===== src/rtl/rs_pkg.sv =====
// ----------------------------------------------------------------------------
// rs_pkg
// Shared constants, types and GF(2^8) helpers for the RS(255,239) syndrome
// stage. Field: GF(2^8) with primitive polynomial x^8+x^4+x^3+x^2+1 (0x11D).
//   GF_POLY    : low byte of the primitive polynomial (x^8 term implicit)
//   NSYM       : number of syndromes (matches the 128-bit downstream bus)
//   SYM_W      : symbol width in bits
//   alpha_pow  : alpha^k, intended for elaboration-time constants
//   gf_mul     : general GF(2^8) multiply, for reference models
// ----------------------------------------------------------------------------
package rs_pkg;

    localparam logic [7:0]  GF_POLY = 8'h1D;
    localparam int unsigned NSYM    = 16;
    localparam int unsigned SYM_W   = 8;

    typedef enum logic [1:0] {
        StIdle = 2'd0,
        StPend = 2'd1,
        StFire = 2'd2
    } out_state_e;

    // Multiply by alpha (x) with reduction modulo the primitive polynomial.
    function automatic logic [7:0] gf_xtime(input logic [7:0] a);
        return {a[6:0], 1'b0} ^ (a[7] ? GF_POLY : 8'h00);
    endfunction

    function automatic logic [7:0] alpha_pow(input int unsigned k);
        logic [7:0] r;
        r = 8'h01;
        for (int unsigned i = 0; i < (k % 255); i++) begin
            r = gf_xtime(r);
        end
        return r;
    endfunction

    function automatic logic [7:0] gf_mul(input logic [7:0] a, input logic [7:0] b);
        logic [7:0] p;
        logic [7:0] x;
        p = 8'h00;
        x = a;
        for (int i = 0; i < 8; i++) begin
            if (b[i]) p = p ^ x;
            x = gf_xtime(x);
        end
        return p;
    endfunction

endpackage


===== src/rtl/gf256_mul_const.sv =====
// ----------------------------------------------------------------------------
// gf256_mul_const
// Combinational multiply of a GF(2^8) symbol by the constant alpha^K.
// Implemented as a fixed XOR network: each input bit selects one column.
//   i_sym  in  8 : multiplicand
//   o_prod out 8 : i_sym * alpha^K
// ----------------------------------------------------------------------------
module gf256_mul_const
    import rs_pkg::*;
#(
    parameter int unsigned K = 0
) (
    input  logic [SYM_W-1:0] i_sym,
    output logic [SYM_W-1:0] o_prod
);

    // Column i is alpha^(K+i), i.e. the product of basis element x^i and alpha^K.
    function automatic logic [SYM_W*SYM_W-1:0] build_cols(input int unsigned k);
        logic [SYM_W*SYM_W-1:0] c;
        c = '0;
        for (int unsigned i = 0; i < SYM_W; i++) begin
            c[SYM_W*i +: SYM_W] = alpha_pow(k + i);
        end
        return c;
    endfunction

    localparam logic [SYM_W*SYM_W-1:0] COLS = build_cols(K);

    always_comb begin
        o_prod = '0;
        for (int i = 0; i < SYM_W; i++) begin
            o_prod = o_prod ^ ({SYM_W{i_sym[i]}} & COLS[SYM_W*i +: SYM_W]);
        end
    end

endmodule


===== src/rtl/rs_syndrome_calc.sv =====
// ----------------------------------------------------------------------------
// rs_syndrome_calc
// Streaming syndrome calculator for RS(255,239) over GF(2^8). Symbols arrive
// highest-degree first; 16 Horner accumulators evaluate r(alpha^(j+FCR)).
// Completed syndromes are held in a result register and handed downstream as
// a single-cycle pulse once the downstream stage is not busy.
//   clk         in    1 : clock, rising edge
//   rst         in    1 : asynchronous active-high reset
//   in_sym      in    8 : received symbol
//   in_valid    in    1 : in_sym valid
//   in_sop      in    1 : first symbol of a codeword (qualifies in_valid)
//   in_ready    out   1 : symbol accepted when in_valid && in_ready
//   dn_busy     in    1 : downstream stage busy
//   synd_out    out 128 : S_j in bits [8j+7:8j]
//   synd_valid  out   1 : one-cycle pulse, synd_out valid
//   synd_zero   out   1 : all syndromes zero, valid with synd_valid
//   sop_err     out   1 : one-cycle pulse, codeword truncated by early in_sop
// ----------------------------------------------------------------------------
module rs_syndrome_calc
    import rs_pkg::*;
#(
    parameter int unsigned N   = 255,
    parameter int unsigned FCR = 0
) (
    input  logic                  clk,
    input  logic                  rst,
    input  logic [SYM_W-1:0]      in_sym,
    input  logic                  in_valid,
    input  logic                  in_sop,
    output logic                  in_ready,
    input  logic                  dn_busy,
    output logic [NSYM*SYM_W-1:0] synd_out,
    output logic                  synd_valid,
    output logic                  synd_zero,
    output logic                  sop_err
);

    localparam logic [7:0] CNT_LAST = 8'(N - 1);

    logic [7:0]            r_cnt;
    logic [7:0]            w_cnt_d;
    logic [SYM_W-1:0]      r_acc   [NSYM];
    logic [SYM_W-1:0]      w_mul   [NSYM];
    logic [SYM_W-1:0]      w_acc_d [NSYM];
    logic [NSYM*SYM_W-1:0] r_res;
    logic [NSYM*SYM_W-1:0] w_res_d;
    logic                  r_zero;
    logic                  r_sop_err;
    out_state_e            r_state;
    out_state_e            w_state_d;

    logic w_accept;
    logic w_first;
    logic w_last;
    logic w_early_sop;
    logic w_pend;
    logic w_cnt_last;

    // ------------------------------------------------------------------
    // Handshake and symbol classification
    // ------------------------------------------------------------------
    assign w_pend      = (r_state != StIdle);
    assign w_cnt_last  = (r_cnt == CNT_LAST);
    // Only a completing symbol stalls, so an unsent result is never overwritten.
    assign in_ready    = !(w_pend && w_cnt_last);
    assign w_accept    = in_valid && in_ready;
    assign w_first     = (r_cnt == 8'd0) || in_sop;
    assign w_early_sop = w_accept && in_sop && (r_cnt != 8'd0);
    // An sop symbol always starts a codeword, so it can never complete one (N >= 2).
    assign w_last      = w_accept && !in_sop && w_cnt_last;

    // ------------------------------------------------------------------
    // Horner update: acc <- acc * alpha^(j+FCR) ^ sym, or restart on first
    // ------------------------------------------------------------------
    for (genvar j = 0; j < NSYM; j++) begin : g_synd
        gf256_mul_const #(
            .K(j + FCR)
        ) u_mul (
            .i_sym  (r_acc[j]),
            .o_prod (w_mul[j])
        );

        assign w_acc_d[j]                 = w_first ? in_sym : (w_mul[j] ^ in_sym);
        assign w_res_d[SYM_W*j +: SYM_W]  = w_acc_d[j];
    end

    always_comb begin
        w_cnt_d = r_cnt;
        if (w_accept) begin
            if (in_sop) begin
                // The sop symbol is symbol 0 of the new codeword.
                w_cnt_d = 8'd1;
            end else if (w_cnt_last) begin
                w_cnt_d = 8'd0;
            end else begin
                w_cnt_d = r_cnt + 8'd1;
            end
        end
    end

    // ------------------------------------------------------------------
    // Output FSM: IDLE -> (PEND while busy) -> FIRE (one cycle) -> IDLE
    // ------------------------------------------------------------------
    always_comb begin
        w_state_d = r_state;
        unique case (r_state)
            StIdle: begin
                if (w_last) w_state_d = dn_busy ? StPend : StFire;
            end
            StPend: begin
                if (!dn_busy) w_state_d = StFire;
            end
            StFire: begin
                // No completion can land here: in_ready holds the last symbol off.
                w_state_d = StIdle;
            end
            default: w_state_d = StIdle;
        endcase
    end

    // ------------------------------------------------------------------
    // State
    // ------------------------------------------------------------------
    always_ff @(posedge clk or posedge rst) begin
        if (rst) begin
            r_cnt     <= '0;
            r_res     <= '0;
            r_zero    <= 1'b0;
            r_sop_err <= 1'b0;
            r_state   <= StIdle;
            for (int j = 0; j < NSYM; j++) begin
                r_acc[j] <= '0;
            end
        end else begin
            r_cnt     <= w_cnt_d;
            r_state   <= w_state_d;
            r_sop_err <= w_early_sop;
            if (w_accept) begin
                for (int j = 0; j < NSYM; j++) begin
                    r_acc[j] <= w_acc_d[j];
                end
            end
            if (w_last) begin
                r_res  <= w_res_d;
                r_zero <= ~|w_res_d;
            end
        end
    end

    assign synd_out   = r_res;
    assign synd_zero  = r_zero;
    assign synd_valid = (r_state == StFire);
    assign sop_err    = r_sop_err;

endmodule


===== config.mk =====
export PLATFORM = asap7
export DESIGN_NAME = rs_syndrome_calc
export DESIGN_NICKNAME = d
export VERILOG_FILES = /design/src/rtl/rs_pkg.sv /design/src/rtl/gf256_mul_const.sv /design/src/rtl/rs_syndrome_calc.sv
export SDC_FILE = /design/constraint.sdc
export NUM_CORES = 1
export LEC_CHECK = 0
export BUFFER_PORTS_ARGS = -buffer_cell BUFx3_ASAP7_75t_R
export CORE_MARGIN = 1.5
export CORE_UTILIZATION = 60
export CORNER = TC
export CTS_CLUSTER_SIZE = 20
export DETAILED_ROUTE_END_ITERATION = 8
export HOLD_SLACK_MARGIN = 5.0
export PLACE_DENSITY_LB_ADDON = 0.15
export SETUP_SLACK_MARGIN = 10.0
export SLEW_MARGIN = 20
export SYNTH_ARGS = -nofsm -noshare
export SYNTH_HDL_FRONTEND = slang
export SYNTH_SLANG_ARGS = --single-unit
export TNS_END_PERCENT = 20

===== constraint.sdc =====
# times in ps, capacitances in fF
create_clock -name clk -period 1220 [get_ports clk]
set_clock_uncertainty 10 [all_clocks]
set_input_delay 244 -clock clk [delete_from_list [all_inputs] [get_ports clk]]
set_output_delay 244 -clock clk [all_outputs]
set_load 2 [all_outputs]

# Word-level counts from Yosys, hierarchy flattened
# Index checks and enable logic that the tools add are counted.
# word_totals
register_bits,268
input_bits,13
word_cells,193
# op_classes
addsub,1
eq_ne,5
mux,22
bitwise,128
reduce_logical,16
# op_table
cell,count
XOR 8 bit,52
XOR 8 x 7 -> 8 bit,23
XOR 8 x 6 -> 8 bit,21
two-way mux 8 bit,18
XOR 8 x 5 -> 8 bit,17
OR reduction 128 bit,1
XOR 6 x 7 -> 7 bit,3
XOR 5 x 6 -> 6 bit,3
XOR 7 x 8 -> 8 bit,2
XOR 8 x 4 -> 8 bit,2
adder 8 x 1 -> 8 bit (second input constant),1
equality test 8 bit (second input constant),1
zero test 8 bit,1
nonzero test 8 bit,1
XOR 8 x 3 -> 8 bit,1
logical AND 1 bit,6
two-way mux 2 bit,3
XOR 4 x 5 -> 5 bit,1
inequality test 2 bit (second input constant),2
case mux 2 bit (2 select lines),1
XOR 3 x 4 -> 4 bit,1
zero test 1 bit,3
XOR 2 x 3 -> 3 bit,1
equality test 2 x 1 -> 1 bit (second input constant),1
other kinds (6),6

# Longest topological paths before layout
# Gate-level depths: netlist (run 1).
# depth
ltp_word,11
depth_mapped,11
depth_no_buf,8

# By module
# A second synthesis (run 1) with hierarchy kept.
# hier_totals
hier_cells,2039
area_unflattened_um2,277.836
# modules_own_cells
module,n_inst,cells_per_inst,area_each_um2,seq_area_each_um2
rs_syndrome_calc,1,1820,243.676,101.593
gf256_mul_const at g_synd[10].u_mul ...,2,16,2.683,0.000
gf256_mul_const at g_synd[8].u_mul,1,17,2.785,0.000
gf256_mul_const at g_synd[9].u_mul,1,17,2.770,0.000
gf256_mul_const at g_synd[7].u_mul,1,16,2.697,0.000
gf256_mul_const at g_synd[11].u_mul,1,16,2.654,0.000
gf256_mul_const at g_synd[13].u_mul,1,16,2.595,0.000
gf256_mul_const at g_synd[6].u_mul,1,15,2.522,0.000
gf256_mul_const at g_synd[12].u_mul,1,15,2.464,0.000
gf256_mul_const at g_synd[14].u_mul,1,14,2.318,0.000
gf256_mul_const at g_synd[5].u_mul,1,13,2.012,0.000
gf256_mul_const at g_synd[4].u_mul,1,12,1.852,0.000
gf256_mul_const at g_synd[3].u_mul,1,11,1.516,0.000
gf256_mul_const at g_synd[2].u_mul,1,9,1.137,0.000
2 more rows,n/a,n/a,n/a,n/a

# Worst setup path after synthesis (run 1)
# No wires, ideal clock.
# synth_timing
path_type,input to register
start,input port in_sop
end,register r_zero (netlist: synd_zero)
arrival_ps,521.8
required_ps,1191.0
setup_slack_ps,669.2
cell_stages,9
path_cell_list,BUFx2 -> AOI21x1 -> BUFx3 -> AO32x1 -> AND3x1 -> AND5x1 -> AND4x1 -> AND4x1 -> AO31x2
# synth_between
elab_chain_len,4
word_cells_on_any_way,22
classes_between,mux (16); reduce/logical (6)
# synth_rtl
element,line_no,source
from (decl),rs_syndrome_calc.sv:29,"input logic in_sop,"
logical OR 1 bit,rs_syndrome_calc.sv:67,assign w_first = (r_cnt == 8'd0) || in_sop;
two-way mux 8 bit,rs_syndrome_calc.sv:83,assign w_acc_d[j] = w_first ? in_sym : (w_mul[j] ^ in_sym);
OR reduction 128 bit,rs_syndrome_calc.sv:145,r_zero <= ~|w_res_d;
zero test 1 bit,rs_syndrome_calc.sv:145,
to (signal assigned),rs_syndrome_calc.sv:145,
to (decl),rs_syndrome_calc.sv:47,logic r_zero;
# Several ways; a longest one is shown, not always the timed one.
# A chain may end at the register's enable or synchronous reset.

# Worst setup path in the final report (run 1)
# layout_timing
start,register r_cnt[4]
end,register r_acc[23] (netlist name)
# layout_between
elab_chain_len,4
word_cells_on_any_way,7
classes_between,eq/ne (1); mux (1); reduce/logical (5)
# layout_rtl
element,line_no,source
from (decl),rs_syndrome_calc.sv:40,logic [7:0] r_cnt;
from (signal assigned),rs_syndrome_calc.sv:135,r_cnt <= w_cnt_d;
equality test 8 bit,rs_syndrome_calc.sv:63,assign w_cnt_last = (r_cnt == CNT_LAST);
logical AND 1 bit,rs_syndrome_calc.sv:65,assign in_ready = !(w_pend && w_cnt_last);
zero test 1 bit,rs_syndrome_calc.sv:65,
logical AND 1 bit,rs_syndrome_calc.sv:66,assign w_accept = in_valid && in_ready;
"to (signal, indexed assignment)",rs_syndrome_calc.sv:140,r_acc[j] <= w_acc_d[j];
to (decl),rs_syndrome_calc.sv:42,logic [SYM_W-1:0] r_acc [NSYM];
# Several ways; a longest one is shown, not always the timed one.

==> results.ini, run 1 <==
[critical_path]
rr_worst_depth=6
crit_slowest_cell=OA21x2
endpoint=r_acc[23]
r2r_end=r_acc[23]
crit_type=flop to flop
r2r-start=r_cnt[4]
arrival_ps=750
r2r_slack_ps=535
startpoint=r_cnt[4]
crit_cells=6
worst-path-buf-inv=2
crit_fanout=144
start_kind=flop
path_cells=OR4x1 -> OR5x1 -> OAI21x1 -> BUFx6f -> BUFx10 -> OA21x2
path_delay_family=compound AO/OA/AOI/OAI gates
critPathRequiredTime_ps=1285
slowest_delay_ps=91
endpoint_kind=flop

[floorplan]
start_util=0.6075
die_w_um=23.76
ios=145
die_y_um=23.76
rows=76
core_um2=425.5
die_area_um2=564.3

[detailed_routing]
dr_wl_m4_um=749
drc_errors=0
drt-vias-per-instance=7.410
drt_wl_total_um=5655
antenna_left=0
vias=17100
wl_m2_um=2138
wl_m3_um=2601
drt_pre_antenna_iters=4
routedWlPerCell_um=2.451
first_iter_violations=583
top_layer=M5

[sta]
worstMarginPinSlew_ps=689.8
layout_worst_path_cycle_share=0.5617
finalSetupTns_ps=0
rsz0062_at_grt=no
max_clock_freq_mhz=1459
setup_viol=0
hold_viol=0
slew_violations=126
timing.slew.headroom=-1.155
finalCriticalPeriod_ps=685.3

[global_routing]
grt_use_total=0.1192
grt_max_degree=145
grt-ovfl-total=0
grt_first_pass_wirelength_um=8577
grt_pass1_vias=15050

[final_layout]
seq_area_um2=101.6
final_cell_mix=NAND2x1 (315), DFFASRHQNx1 (268), TIEHIx1 (268)
layout_commonest_cell=NAND2x1
nets=2147
fillers=2221
drive_above_1_share=0.4051
syn_to_final_growth_pct=11.70
fin_cells=2307
final_util=0.6786
num_antenna_cells=0
multi_input_area_um2=139.9

[yosys]
synthAdderAreaFrac=0
synth_area_leader_cell=DFFASRHQNx1
syn_area_per_cell_um2=0.1451
synth_seq_cells=268
synth_top_area_frac=0.3930
ys.flop_type=DFFASRHQNx1
synth-simple-area-share=0.1920
synth_comb_area_leader=XOR/XNOR gates
synthXorXnorAreaFrac=0.1973
synth-compound-area-share=0.1521
async_flop_share=1.000
ys_seq_area_frac=0.3930
synth_area_um2=258.5
synthCells=1782
synth_warnings=1
synthTopCellsByArea=DFFASRHQNx1 (39%), XNOR2x2 (16%), NAND2x1 (11%)
synth_cell_types=37

[pwr]
power_density_nw_per_um2=5376
clkPwrFrac=0.142
ir_drop_uv=1831
p_switching_uw=570.4
power.internal_uw=981.7
power.leakage_nw=230.3
p_sw_frac=0.3674
finalPower_mw=1.552
p_seq_frac=0.252
combPwrFrac=0.605

[cts]
holdBufCountCts=0
cts_root_buffer=BUFx4
cts_setup_buffers=0
clk_pin_slew_ps=15
cts_made_buffers=34
cts.sinks=268
cts_buffer_depth=3
clk_latency_ps=101
cts_max_level=2
cts_tree=done
post_cts_resized=0

[run_status]
outcome=finished with violations
violations=max-slew violations

[place]
finalWeightedCongestion=0.6068
dp.cells=2246
dp_hpwl_um=4055
port_buffers=144

[job]
drv_cap=0

[hold_path]
min_from=synd_out[6]
hp-class=flop to flop

==> how the worst min path moves through the flow <==
stage | cells after the start | to
detailed placement | 1 | synd_out[6]
global route | 1 | synd_out[6]
floorplan | 1 | synd_out[6]
global placement | 1 | synd_out[6]
finish | 1 | synd_out[6]
CTS | 1 | synd_out[6]
==> per-stage QoR <==
stage / area, um^2 / hold WS [ps] / worst slack [ps]
after floorplan: 270.2 / 46.03 / 225.6
after global placement: 279.1 / 48.18 / 528.2
after detailed placement: 279.1 / 48.21 / 523.8
after CTS: 287.6 / 47.88 / 622.5
after global routing: 288.7 / 49.98 / 612.3
final: 288.7 / 47.32 / 534.7
==> routing by layer <==
metal  vias to the layer above  GRT usage
M1                        6141          -
M2                        9564     0.2979
M3                        1234     0.2237
M4                         156    0.04357
M5                           0    0.02419
M6                           0          0
M7                           -          0
==> power by group through the flow <==
stage               clock network, mW  logic, mW  registers (mW)
CTS                             0.222      0.930           0.391
global placement                    0      0.920           0.395
finish                          0.221      0.940           0.392
global route                    0.232      0.967           0.396
floorplan                           0      0.844           0.383
detailed placement                  0      0.926           0.396
==> flip-flops by register name, summed over array words and instances, names as in the netlist <==
| register | flops |
|---|---|
| sop_err | 1 |
| synd_zero | 1 |
| r_cnt | 8 |
| synd_out | 128 |
| r_acc | 128 |
| r_state | 2 |
==> cells in the mapped netlist, drive strengths merged (2+ instances only) <==
cell	n
AND2	56
AND3	21
AND4	32
AND5	11
AO21	21
AO32	15
AOI21	8
AOI211	7
BUF	112
DFFASRHQN	268
INV	166
NAND2	315
NOR2	34
NOR3	8
OA21	258
OA211	8
OAI21	45
OR2	11
OR3	51
OR4	7
OR5	2
XNOR2	259
XOR2	59
==> final cells by class <==
cell class              count  share of cell area
clock buffers              55             0.02873
clock inverters             2           0.0005049
inverters                 166             0.02530
multi-input cells        1235              0.4847
flip-flops and latches    268              0.3518
well taps                 152             0.01535
tie cells                 268             0.04060
repair buffers            161             0.05302
==> logic make-up (layout without fill, tap and decap cells) <==
logic type      Yosys count  count (layout)
flops                   268             268
buf+inv                 278             384
compound gates          368             368
other cells               1             268
simple gates            549             549
xor+xnor                318             318
Power figures use the tool's default switching activity.
==> run 2, diff against run 1 <==
--- a/config.mk
+++ b/config.mk
@@ -7,7 +7,7 @@
 export LEC_CHECK = 0
 export BUFFER_PORTS_ARGS = -buffer_cell BUFx3_ASAP7_75t_R
 export CORE_MARGIN = 1.5
-export CORE_UTILIZATION = 60
+export CORE_UTILIZATION = 56
 export CORNER = TC
 export CTS_CLUSTER_SIZE = 20
 export DETAILED_ROUTE_END_ITERATION = 8
==> constraint.sdc (replaced) <==
# times in ps, capacitances in fF
create_clock -name clk -period 580 [get_ports clk]
set_clock_uncertainty 10 [all_clocks]
set_input_delay 116 -clock clk [delete_from_list [all_inputs] [get_ports clk]]
set_output_delay 116 -clock clk [all_outputs]
set_load 2 [all_outputs]
==> run 2 against run 1 <==
  * The run now ends clean
  * Combinational power grew 110%
  * Critical endpoint is now synd_zero
  * Fmax up 33%
  * Worst setup slack got worse by 470 ps
  * Clock power increased by 71%
  * Register-to-register slack worse by 470 ps
  * Global-route usage decreased by 0.84 points
==> results.ini, run 2 (synthesis gave the netlist of run 1 again) <==
[final_layout]
fin_cells=2289
final_util=0.6306
fin_area_um2=288.3
fillers=2325
drive_above_1_share=0.3984
layout_commonest_cell=NAND2x1
final_cell_mix=NAND2x1 (315), DFFASRHQNx1 (268), TIEHIx1 (268)
num_antenna_cells=0
nets=2142
syn_to_final_growth_pct=11.55

[sta]
hold_viol=0
finalCriticalPeriod_ps=516.4
slew_violations=0
worstMarginPinSlew_ps=189.8
rsz0062_at_grt=no
layout_worst_path_cycle_share=0.8903
max_clock_freq_mhz=1937
timing.slew.headroom=0.4068
finalSetupTns_ps=0
setup_viol=0
layout_setup_ws_ps=63.62
fin_hold_ws_ps=26.41

[critical_path]
arrival_ps=572
crit_type=flop to flop
endpoint_kind=flop
critPathRequiredTime_ps=635
crit_fanout=62
start_kind=flop

[cts]
cts_tree=done
cts_max_level=1
cts_root_buffer=BUFx8
post_cts_resized=0
clk_pin_slew_ps=16
cts_buffer_depth=3
holdBufCountCts=0
cts_made_buffers=17
cts_setup_buffers=0
cts.sinks=268
clk_latency_ps=88

[detailed_routing]
drt_wl_total_um=5637
first_iter_violations=521
drt-vias-per-instance=7.449
antenna_left=0
drc_errors=0
drt_pre_antenna_iters=4
routedWlPerCell_um=2.463
vias=17050

[hold_path]
hp-class=primary input to asynchronous set/reset pin

[run_status]
outcome=complete, no violations

[place]
pre_cts_slack_ps=90.03
dp_hpwl_um=4114
dp.cells=2263
finalWeightedCongestion=0.6087
port_buffers=144
place_area_um2=280.7

[job]
drv_cap=0

[pwr]
ir_drop_uv=4446
power_density_nw_per_um2=11080
finalPower_mw=3.195
power.leakage_nw=230.9

[global_routing]
grt_max_degree=130
grt_pass1_vias=14720
grt-ovfl-total=0
grt_use_total=0.1108
grt_first_pass_wirelength_um=8465

[floorplan]
ios=145
die_area_um2=599.5
die_y_um=24.48
die_w_um=24.48
start_util=0.5653
rows=79
core_um2=457.3

run 2: cell types whose count changed in the layout (fill, tap and decap cells not counted):
cell,previous run,this run
BUFx10,4,3
BUFx2,10,1
INVx8,0,1
BUFx8,38,4
INVx3,2,1
BUFx3,152,157
BUFx16f,0,14
BUFx6f,5,8
BUFx4,5,0
BUFx24,2,5
run 2: area by class of cell:
cell class,count,area [um^2],share of cell area
Sequential cell,268,101.6,0.3523
Tap cell,158,4.607,0.01598
Tie cell,268,11.72,0.04065
Timing Repair Buffer,173,17.70,0.06138
Multi-Input combinational cell,1235,139.9,0.4853
Inverter,166,7.363,0.02553
Clock buffer,19,5.263,0.01825
Clock inverter,2,0.1604,0.0005562
run 2: worst max-delay path, stage by stage, from the launching register on:
cell	delay, ps
DFFASRHQNx1	75
AND4x1	66
AO21x2	58
BUFx10	46
OR3x1	35
AND4x1	36
AND5x1	42
AND4x1	35
AND5x1	40
AO31x2	22
run 2: worst paths after layout:
path	startpoint	to	slack, ps	cells after the start
max	r_cnt[2]	synd_zero	64	9
min	rst	synd_out[112]	26	2
max reg2reg	r_cnt[2]	synd_zero	64	9
min reg2reg	synd_out[6]	synd_out[6]	49	1
max in group asynchronous	rst	synd_out[17]	402	3
min in group clk	dn_busy	r_state[0]	36	2
run 2: metal layers:
metal	up-vias	wire [um]	share of wire	track usage
M1	6112	-	-	-
M2	9707	2203	0.39	0.2864
M3	1094	2641	0.47	0.2131
M4	138	632	0.11	0.02631
M5	0	159	0.028	0.01996
M6	0	0	0	0
M7	-	0	0	0
run 2: report_power, final:
group | total, mW | switching [mW] | internal [mW]
Sequential | 0.821 | 0.166 | 0.655
Combinational | 2.00 | 0.853 | 1.14
Clock | 0.377 | 0.185 | 0.192
